--- src/rtl/mmio_ctrl.sv ---
// Memory-mapped I/O controller for the CPU MEM stage: decodes the I/O page, gates data-memory
// writes, and holds the HEX/LED registers, synchronised switch/key inputs, key capture and a timer.
module mmio_ctrl #(
  parameter int         DBITS    = 32,
  parameter logic [3:0] IO_PAGE  = 4'hF,
  parameter int         NUM_SW   = 10,
  parameter int         NUM_KEYS = 4,
  parameter int         NUM_LEDR = 10,
  parameter int         NUM_LEDG = 8,
  parameter int         HEX_BITS = 16,
  parameter int         PRESCALE = 50000
) (
  input  logic                clk,
  input  logic                reset,
  input  logic [DBITS-1:0]    dataAddr,
  input  logic [DBITS-1:0]    wrData,
  input  logic                isLoad,
  input  logic                isStore,
  input  logic [NUM_SW-1:0]   sw,
  input  logic [NUM_KEYS-1:0] key,
  output logic                dataWrtEn,
  output logic                ioRdHit,
  output logic [DBITS-1:0]    ioRdData,
  output logic [HEX_BITS-1:0] hexOut,
  output logic [NUM_LEDR-1:0] ledrOut,
  output logic [NUM_LEDG-1:0] ledgOut,
  output logic                irq
);

  localparam int PW = (PRESCALE > 1) ? $clog2(PRESCALE) : 1;
  localparam logic [PW-1:0] PRE_LAST = PW'(PRESCALE - 1);

  logic                io, ioWr;
  logic [7:0]          offset;
  logic                wrHex, wrLedr, wrLedg, wrKctrl, wrTcnt, wrTlim, wrTctrl;
  logic                keyChg, tick, tWrap;
  logic                unusedAddrBits;

  logic [HEX_BITS-1:0] hex_q, hex_d;
  logic [NUM_LEDR-1:0] ledr_q, ledr_d;
  logic [NUM_LEDG-1:0] ledg_q, ledg_d;
  logic [NUM_SW-1:0]   swSync1_q, swSync2_q;
  logic [NUM_KEYS-1:0] keySync1_q, keySync2_q, keyPrev_q;
  logic                kRdy_q, kRdy_d, kOvr_q, kOvr_d, kIe_q, kIe_d;
  logic                tRdy_q, tRdy_d, tOvr_q, tOvr_d, tIe_q, tIe_d;
  logic [DBITS-1:0]    tcnt_q, tcnt_d, tlim_q, tlim_d;
  logic [PW-1:0]       pre_q, pre_d;
  logic                irq_q, irq_d;
  logic [DBITS-1:0]    rdData;

  // A simultaneous load blocks any I/O store side effect.
  assign io        = (dataAddr[DBITS-1:DBITS-4] == IO_PAGE);
  assign dataWrtEn = isStore & ~io;
  assign ioRdHit   = isLoad & io;
  assign ioWr      = isStore & ~isLoad & io;
  assign offset    = dataAddr[7:0];
  assign unusedAddrBits = ^dataAddr[DBITS-5:8];

  assign wrHex   = ioWr && (offset == 8'h00);
  assign wrLedr  = ioWr && (offset == 8'h04);
  assign wrLedg  = ioWr && (offset == 8'h08);
  assign wrKctrl = ioWr && (offset == 8'h18);
  assign wrTcnt  = ioWr && (offset == 8'h20);
  assign wrTlim  = ioWr && (offset == 8'h24);
  assign wrTctrl = ioWr && (offset == 8'h28);

  assign keyChg = (keySync2_q != keyPrev_q);
  assign tick   = (pre_q == PRE_LAST);

  always_comb begin
    hex_d  = wrHex  ? wrData[HEX_BITS-1:0] : hex_q;
    ledr_d = wrLedr ? wrData[NUM_LEDR-1:0] : ledr_q;
    ledg_d = wrLedg ? wrData[NUM_LEDG-1:0] : ledg_q;

    // Capture events win over a same-cycle write-1-to-clear.
    kRdy_d = (kRdy_q & ~(wrKctrl & wrData[0])) | keyChg;
    kOvr_d = (kOvr_q & ~(wrKctrl & wrData[2])) | (keyChg & kRdy_q);
    kIe_d  = wrKctrl ? wrData[8] : kIe_q;

    tWrap  = 1'b0;
    tcnt_d = tcnt_q;
    tlim_d = tlim_q;
    pre_d  = tick ? '0 : pre_q + PW'(1);
    if (wrTcnt) begin
      tcnt_d = wrData;
      pre_d  = '0;
    end else if (wrTlim) begin
      tlim_d = wrData;
      tcnt_d = '0;
      pre_d  = '0;
    end else if (tick && (tlim_q != '0)) begin
      if (tcnt_q == tlim_q - DBITS'(1)) begin
        tcnt_d = '0;
        tWrap  = 1'b1;
      end else begin
        tcnt_d = tcnt_q + DBITS'(1);
      end
    end

    tRdy_d = (tRdy_q & ~(wrTctrl & wrData[0])) | tWrap;
    tOvr_d = (tOvr_q & ~(wrTctrl & wrData[2])) | (tWrap & tRdy_q);
    tIe_d  = wrTctrl ? wrData[8] : tIe_q;

    irq_d = (kRdy_d & kIe_d) | (tRdy_d & tIe_d);
  end

  always_ff @(posedge clk) begin
    if (reset) begin
      hex_q      <= '0;
      ledr_q     <= '0;
      ledg_q     <= '0;
      swSync1_q  <= '0;
      swSync2_q  <= '0;
      keySync1_q <= '0;
      keySync2_q <= '0;
      keyPrev_q  <= '0;
      kRdy_q     <= 1'b0;
      kOvr_q     <= 1'b0;
      kIe_q      <= 1'b0;
      tRdy_q     <= 1'b0;
      tOvr_q     <= 1'b0;
      tIe_q      <= 1'b0;
      tcnt_q     <= '0;
      tlim_q     <= '0;
      pre_q      <= '0;
      irq_q      <= 1'b0;
    end else begin
      hex_q      <= hex_d;
      ledr_q     <= ledr_d;
      ledg_q     <= ledg_d;
      swSync1_q  <= sw;
      swSync2_q  <= swSync1_q;
      keySync1_q <= key;
      keySync2_q <= keySync1_q;
      keyPrev_q  <= keySync2_q;
      kRdy_q     <= kRdy_d;
      kOvr_q     <= kOvr_d;
      kIe_q      <= kIe_d;
      tRdy_q     <= tRdy_d;
      tOvr_q     <= tOvr_d;
      tIe_q      <= tIe_d;
      tcnt_q     <= tcnt_d;
      tlim_q     <= tlim_d;
      pre_q      <= pre_d;
      irq_q      <= irq_d;
    end
  end

  always_comb begin
    rdData = '0;
    case (offset)
      8'h00: rdData[HEX_BITS-1:0] = hex_q;
      8'h04: rdData[NUM_LEDR-1:0] = ledr_q;
      8'h08: rdData[NUM_LEDG-1:0] = ledg_q;
      8'h10: rdData[NUM_KEYS-1:0] = keySync2_q;
      8'h14: rdData[NUM_SW-1:0]   = swSync2_q;
      8'h18: begin
        rdData[0] = kRdy_q;
        rdData[2] = kOvr_q;
        rdData[8] = kIe_q;
      end
      8'h20: rdData = tcnt_q;
      8'h24: rdData = tlim_q;
      8'h28: begin
        rdData[0] = tRdy_q;
        rdData[2] = tOvr_q;
        rdData[8] = tIe_q;
      end
      default: rdData = '0;
    endcase
  end

  assign ioRdData = rdData;
  assign hexOut   = hex_q;
  assign ledrOut  = ledr_q;
  assign ledgOut  = ledg_q;
  assign irq      = irq_q;

endmodule

--- config.mk ---
export PLATFORM = asap7
export DESIGN_NAME = mmio_ctrl
export DESIGN_NICKNAME = d
export VERILOG_FILES = /design/src/rtl/mmio_ctrl.sv
export SDC_FILE = /design/constraint.sdc
export NUM_CORES = 1
export LEC_CHECK = 0
export BUFFER_PORTS_ARGS = -buffer_cell BUFx2_ASAP7_75t_R
export CAP_MARGIN = 15
export CORE_MARGIN = 1
export CORE_UTILIZATION = 50
export CORNER = WC
export CTS_BUF_LIST = BUFx8_ASAP7_75t_R
export DETAILED_ROUTE_END_ITERATION = 16
export PLACE_DENSITY = 0.8
export SETUP_SLACK_MARGIN = 2.0
export SLEW_MARGIN = 20
export SYNTH_ARGS = -nofsm -noshare
export SYNTH_HDL_FRONTEND = slang
export SYNTH_SLANG_ARGS = --single-unit
--- constraint.sdc ---
# times in ps, capacitances in fF
create_clock -name clk -period 1317 [get_ports clk]
set_input_delay 131.7 -clock clk [delete_from_list [all_inputs] [get_ports clk]]
set_output_delay 131.7 -clock clk [all_outputs]
set_load 2 [all_outputs]
# Word level (Yosys, flattened, before mapping)
# Index checks and enable logic that the tools add are counted.
# totals
regBits	153
input_bits	82
# classes
n_addsub	3
eq_ne	12
muxes	19
bitwise	28
reduce_logical	13
# op_table
cell	count
32-bit two-way mux	4
32-bit by 1-bit adder with 32-bit output, second input constant	1
32-bit equality test	1
16-bit case mux with 2 select lines	1
32-bit nonzero test	1
32-bit by 1-bit subtractor with 32-bit output, second input constant	1
8-bit by 5-bit equality test with 1-bit output, second input constant	3
8-bit by 6-bit equality test with 1-bit output, second input constant	3
4-bit case mux with 6 select lines	1
1-bit case mux with 7 select lines	3
1-bit case mux with 9 select lines	2
6-bit case mux with 3 select lines	1
16-bit by 1-bit adder with 16-bit output, second input constant	1
1-bit AND	16
16-bit equality test, second input constant	1
8-bit by 3-bit equality test with 1-bit output, second input constant	1
8-bit by 4-bit equality test with 1-bit output, second input constant	1
1-bit logical AND	8
8-bit zero test	1
1-bit inverter	7
1-bit two-way mux	6
1-bit OR	5
1-bit case mux with 5 select lines	1
4-bit equality test, second input constant	1
other kinds (4)	4

# Logic depth before layout (Yosys ltp)
# Gate-level depths: netlist of the first run.
# logic_depth
depth_word	10
ltp_mapped	12
ltp_nobuf	8

# Worst setup path after synthesis of the first run
# Ideal clock, no wire load.
# synth_path
path_type	register to register
startpoint	reg tlim_q[1]
endpoint	reg tcnt_q[11]
arrival_ps	676.0
required_time_ps	1308.5
setup_slack_ps	632.5
stages_incl_launch_ff	12
cell_sequence	DFFHQNx1 AND5x2 AND4x1 BUFx3 AOI21x1 OR4x1 OR4x1 OR4x1 OR4x1 BUFx3 OA211x2 BUFx2
# synth_via
elab_chain_len	6
# synth_lines
item	line	source
start: declaration	46	logic [DBITS-1:0] tcnt_q, tcnt_d, tlim_q, tlim_d;
start signal: assignment	143	tlim_q <= tlim_d;
32-bit by 1-bit subtractor with 32-bit output	92	if (tcnt_q == tlim_q - DBITS'(1)) begin
32-bit equality test	92	
32-bit two-way mux	92	
32-bit two-way mux	91	end else if (tick && (tlim_q != '0)) begin
32-bit two-way mux	87	end else if (wrTlim) begin
32-bit two-way mux	84	if (wrTcnt) begin
end signal: assignment	142	tcnt_q <= tcnt_d;
end: declaration	46	
# Several ways; a longest one is shown, not always the timed one. The select of a mux whose other input is x is not followed.
# A chain may end at the register's enable or synchronous reset.

# Worst setup path after layout of the first run
# layout_path
startpoint	reg tlim_q[1]
endpoint	reg tcnt_q[24]
# Same word-level chain as after synthesis.

==> results.md, run 1 <==
- Status: completed
- Reg2reg path depth: 8
- Diode count: 0
- Fin util: 0.537
- Critical path class: flip-flop to flip-flop
- Area grow syn2layout: 6.03%
- GRT Resource Usage Total: 0.107
- Placed Area: 144 µm²
- Buffers on Ports: 130
- Routability cong.: ~0.6
- CP bufs+invs: 1
- Post-synth top area share: 0.311
- Hold/Removal Path Class: input pin to flip-flop
- Clock sink count: 153
- Post-CTS Resized: 0
- DR pass1 iterations: 4
- Cell area after synthesis: 143 µm²
- Dpl ws: 473 ps
- R2R setup slack: 461 ps
- FF-to-FF Start: tlim_q[1]
- Final wirelength: between 3000 and 4000 µm
- CP cell instances: AND5x2 > AND4x1 > AND5x1 > OA21x2 > BUFx2 > AO21x1 > AOI21x1 > OA211x2
- Setup crit start: tlim_q[1]
- Design area: 152 µm²
- Initial cell density of the core: 0.507
- Period utilization: 0.650
- Pins Over Slew Limit: 0
- Synth top area cells: DFFHQNx1 31%, OA211x2 8.6%, BUFx2 8.4%
- Clk buf depth: 2
- DRC violations left: 0
- Die ar.: 358 µm²
- Layout Nets: 1,236
- Post-Synthesis Net Count: 1,247
- Critical path's largest stage delay: 142 ps
- CP max stage cell: BUFx2
- Final ANT Viol Nets: 0
- Tightest Pin Transition: 250 ps
- Share of cells above drive strength 1: 0.396
- Worst slew margin: 0.220
- Count leader, synth: BUFx2
- CTS tree: done
- CTS Buf Count: 17
- Cells after Synth: 1,165
- Synth cell types: 34
- Fmax: 1170 MHz
- Critical Path AT: 944 ps
- Via density: 8.18
- Cell Count Post-Placement: roughly 1,300
- Max Cap Viol: 0
- Finished Layout Cells: 1,291
- Cts-stage hold buffer count: 0
- RR Endpoint: tcnt_q[24]
- Worst Slack Setup Final: roughly 460 ps
- GR Overflow Total: 0
- Hpwl dp: between 2000 and 2500 µm
- Clock Skew: around 8.6 ps
- Ys Warns: 1
- Yosys reg bits: about 150
- Top Family by Delay on Critical Path: simple AND/OR/NAND/NOR gates
- Largest net degree at the start of global routing: 79
- PD cells: around 1500 nW/µm²
- Avg WL per Cell: 2.50 µm
- Largest area contributor in the netlist: DFFHQNx1
- Setup tns final: 0 ps
- # rows: a little over 60
- DR vias: ~11,000
- Worst-Skew Late Latency: between 90 and 100 ps
- WHS Path Cells: 2
- Final hold vios: 0
- First-pass GRT wire length: 4940 µm
- Syn Area/Cell: 0.123 µm²
- CTS Root Cell: BUFx8
- Die X: approximately 19 µm
- CP Capture Type: flip-flop
- Vias in the first global route: 9,657
- Min Tclk post-route: 856 ps
- Core area: about 280 µm²
- Top post-synthesis cells by count: 165 x BUFx2, 153 x DFFHQNx1, 117 x NAND2x1, 106 x OA211x2, 88 x INVx1
- Total stage count of the critical path: 8
- Reg clk slew, reported paths: around 32 ps
- Crit path to: tcnt_q[24]
- Post-CTS Repair Setup Buffers: 0
- Ys async rst share: 0
- Maximum vdd drop: 0.632 mV
- Initial DRC count: 317
- Leak: 2.25 µW
- Top FF cell, synth: DFFHQNx1
- Required time worst endpoint: approximately 1400 ps
- Die Ht: 18.9 µm
- Critical Path Fanout Max: 31
- CTS HTree Levels: 4
- Final setup viols: 0
- Sequential area share after synthesis: 0.311
- Type of origin of the critical path: flip-flop
- I/O pin count: about 150
- RSZ-0062 raised after global routing: no
cell type report:
type | instances | area [µm²]
Tap cell | 124 | 3.62
Sequential cell | 153 | 44.6
Clock inverter | 15 | 4.23
Fill cell | 1414 | 131
Clock buffer | 17 | 2.97
Multi-Input combinational cell | 752 | 82.1
Timing Repair Buffer | 142 | 10.6
Inverter | 88 | 3.88
stage by stage:
stage	hold WS (ps)	power, µW
2_1_floorplan	71.7	124
3_3_place_gp	71.6	128
3_5_place_dp	72.1	128
4_1_cts	61.4	221
5_1_grt	56.0	225
6_report	62.3	221
sequential cells by signal, indices dropped and copies added, names as in the netlist, 4 cells and up:
name        cells
tcnt_q         32
tlim_q         32
hexOut         16
pre_q          16
ledrOut        10
swSync1_q      10
swSync2_q      10
ledgOut         8
keyPrev_q       4
keySync1_q      4
keySync2_q      4
worst min path at each step:
stage                              from             to
after CTS                         sw[5]   swSync1_q[5]
after detailed placement  keySync1_q[2]  keySync2_q[2]
after global placement    keySync1_q[0]  keySync2_q[0]
after global routing              sw[6]   swSync1_q[6]
final                             sw[7]   swSync1_q[7]
after floorplan           keySync1_q[0]  keySync2_q[0]
routing by layer:
metal	wire, µm	share of wire	GRT usage	vias up
M2	1140	0.35	0.237	5670
M5	118	0.037	0.0298	0
M1	-	-	-	3985
M6	0	0	0	0
M3	1630	0.50	0.223	770
M7	0	0	0	-
M4	346	0.11	0.0302	133
layout by cell type (no fill, tap or decap), types with 3 or more instances in the layout:
cell / n
OA222x2: 5
OA21x2: 38
NAND2x1: 117
OA211x2: 106
BUFx2: 140
OA22x2: 8
BUFx8: 17
AO32x1: 10
OR3x1: 32
AND3x1: 54
NAND3x1: 12
NOR2x1: 29
OR5x1: 6
DFFHQNx1: 153
AND2x2: 43
AND4x1: 26
AOI21x1: 19
INVx1: 87
OR2x2: 19
XOR2x2: 24
CKINVDCx10: 3
CKINVDCx6p67: 4
OAI21x1: 19
OAI22x1: 37
AO21x1: 55
XNOR2x2: 41
AND5x1: 11
OR4x1: 24
NOR3x1: 7
worst reg2reg max path: cells and delay by family, from the launching register on:
kind / cells / stage delay (ps)
buffers and inverters: 1 / 144
AOI/OAI and AO/OA: 4 / 239
DFF: 1 / 118
and+or+nand+nor: 3 / 351
logic make-up after synthesis:
logic type | share of synthesized area
AND/OR/NAND/NOR | 0.252
AO/OA/AOI/OAI | 0.248
buffers and inverters | 0.116
flip-flops | 0.311
XOR/XNOR | 0.0727
power by group:
part | switching (µW) | internal [µW] | total (µW)
Sequential | 1.50 | 110 | 112
Clock | 53.3 | 42.7 | 96.2
Combinational | 5.93 | 5.36 | 13.1
(Power assumes the default switching activity.)
==> run 2: changes to the inputs <==
--- a/config.mk
+++ b/config.mk
@@ -12,7 +12,7 @@
 export CORNER = WC
 export CTS_BUF_LIST = BUFx8_ASAP7_75t_R
 export DETAILED_ROUTE_END_ITERATION = 16
-export PLACE_DENSITY = 0.8
+export PLACE_DENSITY = 0.83
 export SETUP_SLACK_MARGIN = 2.0
 export SLEW_MARGIN = 20
 export SYNTH_ARGS = -nofsm -noshare
==> constraint.sdc (replaced) <==
# times in ps, capacitances in fF
create_clock -name clk -period 725 [get_ports clk]
set_input_delay 72.5 -clock clk [delete_from_list [all_inputs] [get_ports clk]]
set_output_delay 72.5 -clock clk [all_outputs]
set_load 2 [all_outputs]
==> run 2 against run 1 <==
  * Non-clock buffer count grew 56
  * Worst setup slack got worse by 430 ps
  * Critical path depth rose by 2
  * Count of clock-buffer cells in the layout unchanged
  * Clock skew decreased by 0.80 ps
  * Die area stayed put
  * Register-to-register slack got worse by 430 ps
  * Clock power is 87% higher
  * Largest power group unchanged
  * First-iteration DRC count is 26% lower
  * Sequential power up 80%
  * Core utilization rose by 1.7 points
  * Global-route usage is 0.42 points higher
==> results.md, run 2 (same netlist as run 1, synthesis figures left out) <==
- Final wirelength: 3350 µm
- Final ANT Viol Nets: 0
- Vias in the first global route: around 10,000
- CTS Buf Count: 17
- Share of cells above drive strength 1: 0.424
- Wl on M2: between 1000 and 1500 µm
- DRC violations left: 0
- Crit path to: tcnt_q[11]
- Commonest cells after routing, fill and taps aside: 186 x BUFx2, 153 x DFFHQNx1, 117 x NAND2x1
- Power share of the clock group: 0.443
- Period utilization: 0.961
- Min Tclk post-route: ~700 ps
- Maximum vdd drop: between 1 and 1.5 mV
- Buffers on Ports: 130
- Type of origin of the critical path: flip-flop
- Worst hold margin: 26.4 ps
- # rows: 62
- Diode count: 0
- Clock sink count: around 150
- Core area: 283 µm²
- Final setup viols: 0
- Setup tns final: 0 ps
- M3 WL post-DR: 1720 µm
- Highest routed layer: M6
- CTS tree: done
- Die X: 18.9 µm
- PD cells: 2590 nW/µm²
- Layout Nets: 1,292
- DR pass1 iterations: 4
- Status: completed
- Critical Path Fanout Max: 11
- Flop pwr share: 0.498
- Hpwl dp: roughly 2400 µm
- Critical path class: flip-flop to flip-flop
- Pins Over Slew Limit: 0
- RR Endpoint: tcnt_q[11]
- Final hold vios: 0
- Worst-Skew Late Latency: 96 ps
- FF-to-FF Start: tlim_q[3]
- DR vias: 10,800
- Die ar.: 358 µm²
- CTS Root Cell: BUFx8
- Max Cap Viol: 0
- Critical Path AT: between 700 and 800 ps
- Hold/Removal Path Class: input pin to flip-flop
- Routability cong.: 0.643
- I/O pin count: 151
- Initial cell density of the core: 0.507
- Psw: ~110 µW
- Filler cells: 1,377
- Tightest Pin Transition: about 220 ps
- Largest net degree at the start of global routing: 78
- Via density: 8.04
- R2R setup slack: 28 ps
- Reg clk slew, reported paths: 32 ps
- Clock Skew: 7.85 ps
- CP Capture Type: flip-flop
- CTS HTree Levels: 4
- First-pass GRT wire length: between 5000 and 6000 µm
- Top Registers: tcnt_q x32, tlim_q x32
- Int Pwr: between 200 and 300 µW
- Avg WL per Cell: 2.49 µm
- Wire length on M4: 343 µm
- Setup crit start: tlim_q[3]
- Sw Share: 0.283
- GRT Resource Usage Total: 0.111
- RSZ-0062 raised after global routing: no
- Post-CTS Repair Setup Buffers: 0
- Reg2reg path depth: 10
- Clk buf depth: 2
- Die Ht: approximately 19 µm
- Area grow syn2layout: 9.44%
- Fmax: 1430 MHz
- Initial DRC count: approximately 230
- GR Overflow Total: 0
- Worst slew margin: 0.313
- Required time worst endpoint: 812 ps
- Leak: 2.34 µW
- Combinational power share: 0.059
- Commonest non-fill, non-tap cell in the layout: BUFx2
==> run 2: changes by cell type in the layout (fill, tap and decap cells not counted), sizes merged <==
cell     previous run  this run
CKINVDC            11        12
INV                92        91
BUF               159       215
==> run 2: repair_timing <==
item | 4_1_cts | 5_1_grt
endpoints found under the setup margin | 0 | 2
hold endpoints to repair | 6 | 8
resized for setup | 0 | 1
hold buffers | 6 | 8
==> run 2: area by class of cell <==
type | instances | area (µm²) | share of cell area
Multi-Input combinational cell | 752 | 82.3 | 0.524
Timing Repair Buffer | 198 | 15.0 | 0.0957
Sequential cell | 153 | 44.6 | 0.284
Tap cell | 124 | 3.62 | 0.0230
Clock inverter | 15 | 4.52 | 0.0288
Inverter | 88 | 3.88 | 0.0247
Clock buffer | 17 | 2.97 | 0.0190
==> run 2: routing by layer <==
layer,vias to the layer above,GRT usage
M1,4096,-
M6,0,0
M3,782,0.237
M7,-,0
M4,133,0.0251
M5,2,0.0337
M2,5811,0.243
==> run 2: worst min-delay path by stage <==
stage	start	to	slack, ps	cells past startpoint
floorplan	keySync1_q[0]	keySync2_q[0]	72	1
global placement	keySync1_q[3]	keySync2_q[3]	72	1
detailed placement	swSync1_q[6]	swSync2_q[6]	72	1
CTS	key[1]	keySync1_q[1]	0.02	2
global route	wrData[20]	tlim_q[20]	21	2
finish	wrData[22]	tlim_q[22]	26	2
==> run 2: power by group through the flow <==
stage                     registers, µW  logic [µW]  clock network [µW]
after detailed placement            210        22.0                   0
after global placement              210        21.8                   0
after CTS                           202        22.5                 180
final                               202        23.9                 180
after floorplan                     209        15.1                   0
after global routing                202        24.8                 187
==> run 2: metrics by stage <==
stage	setup slack, ps	util	total power, µW	instance area [µm²]	instances
5_1_grt	12.6	0.555	414	157	1347
6_report	28.0	0.555	406	157	1347
2_1_floorplan	40.5	-	224	143	1165
3_3_place_gp	39.4	0.522	231	148	1299
4_1_cts	24.6	0.550	404	156	1337
3_5_place_dp	32.5	0.522	232	148	1299
==> run 2: worst max-delay path, cell delays in order, from the launching register on <==
cell and delay, ps:
DFFHQNx1 96, AND5x2 89, BUFx2 65, AND3x1 68
NOR3x1 34, OR4x1 60, OR4x1 53, OR4x1 55
OR4x1 64, BUFx3 46, OA211x2 53
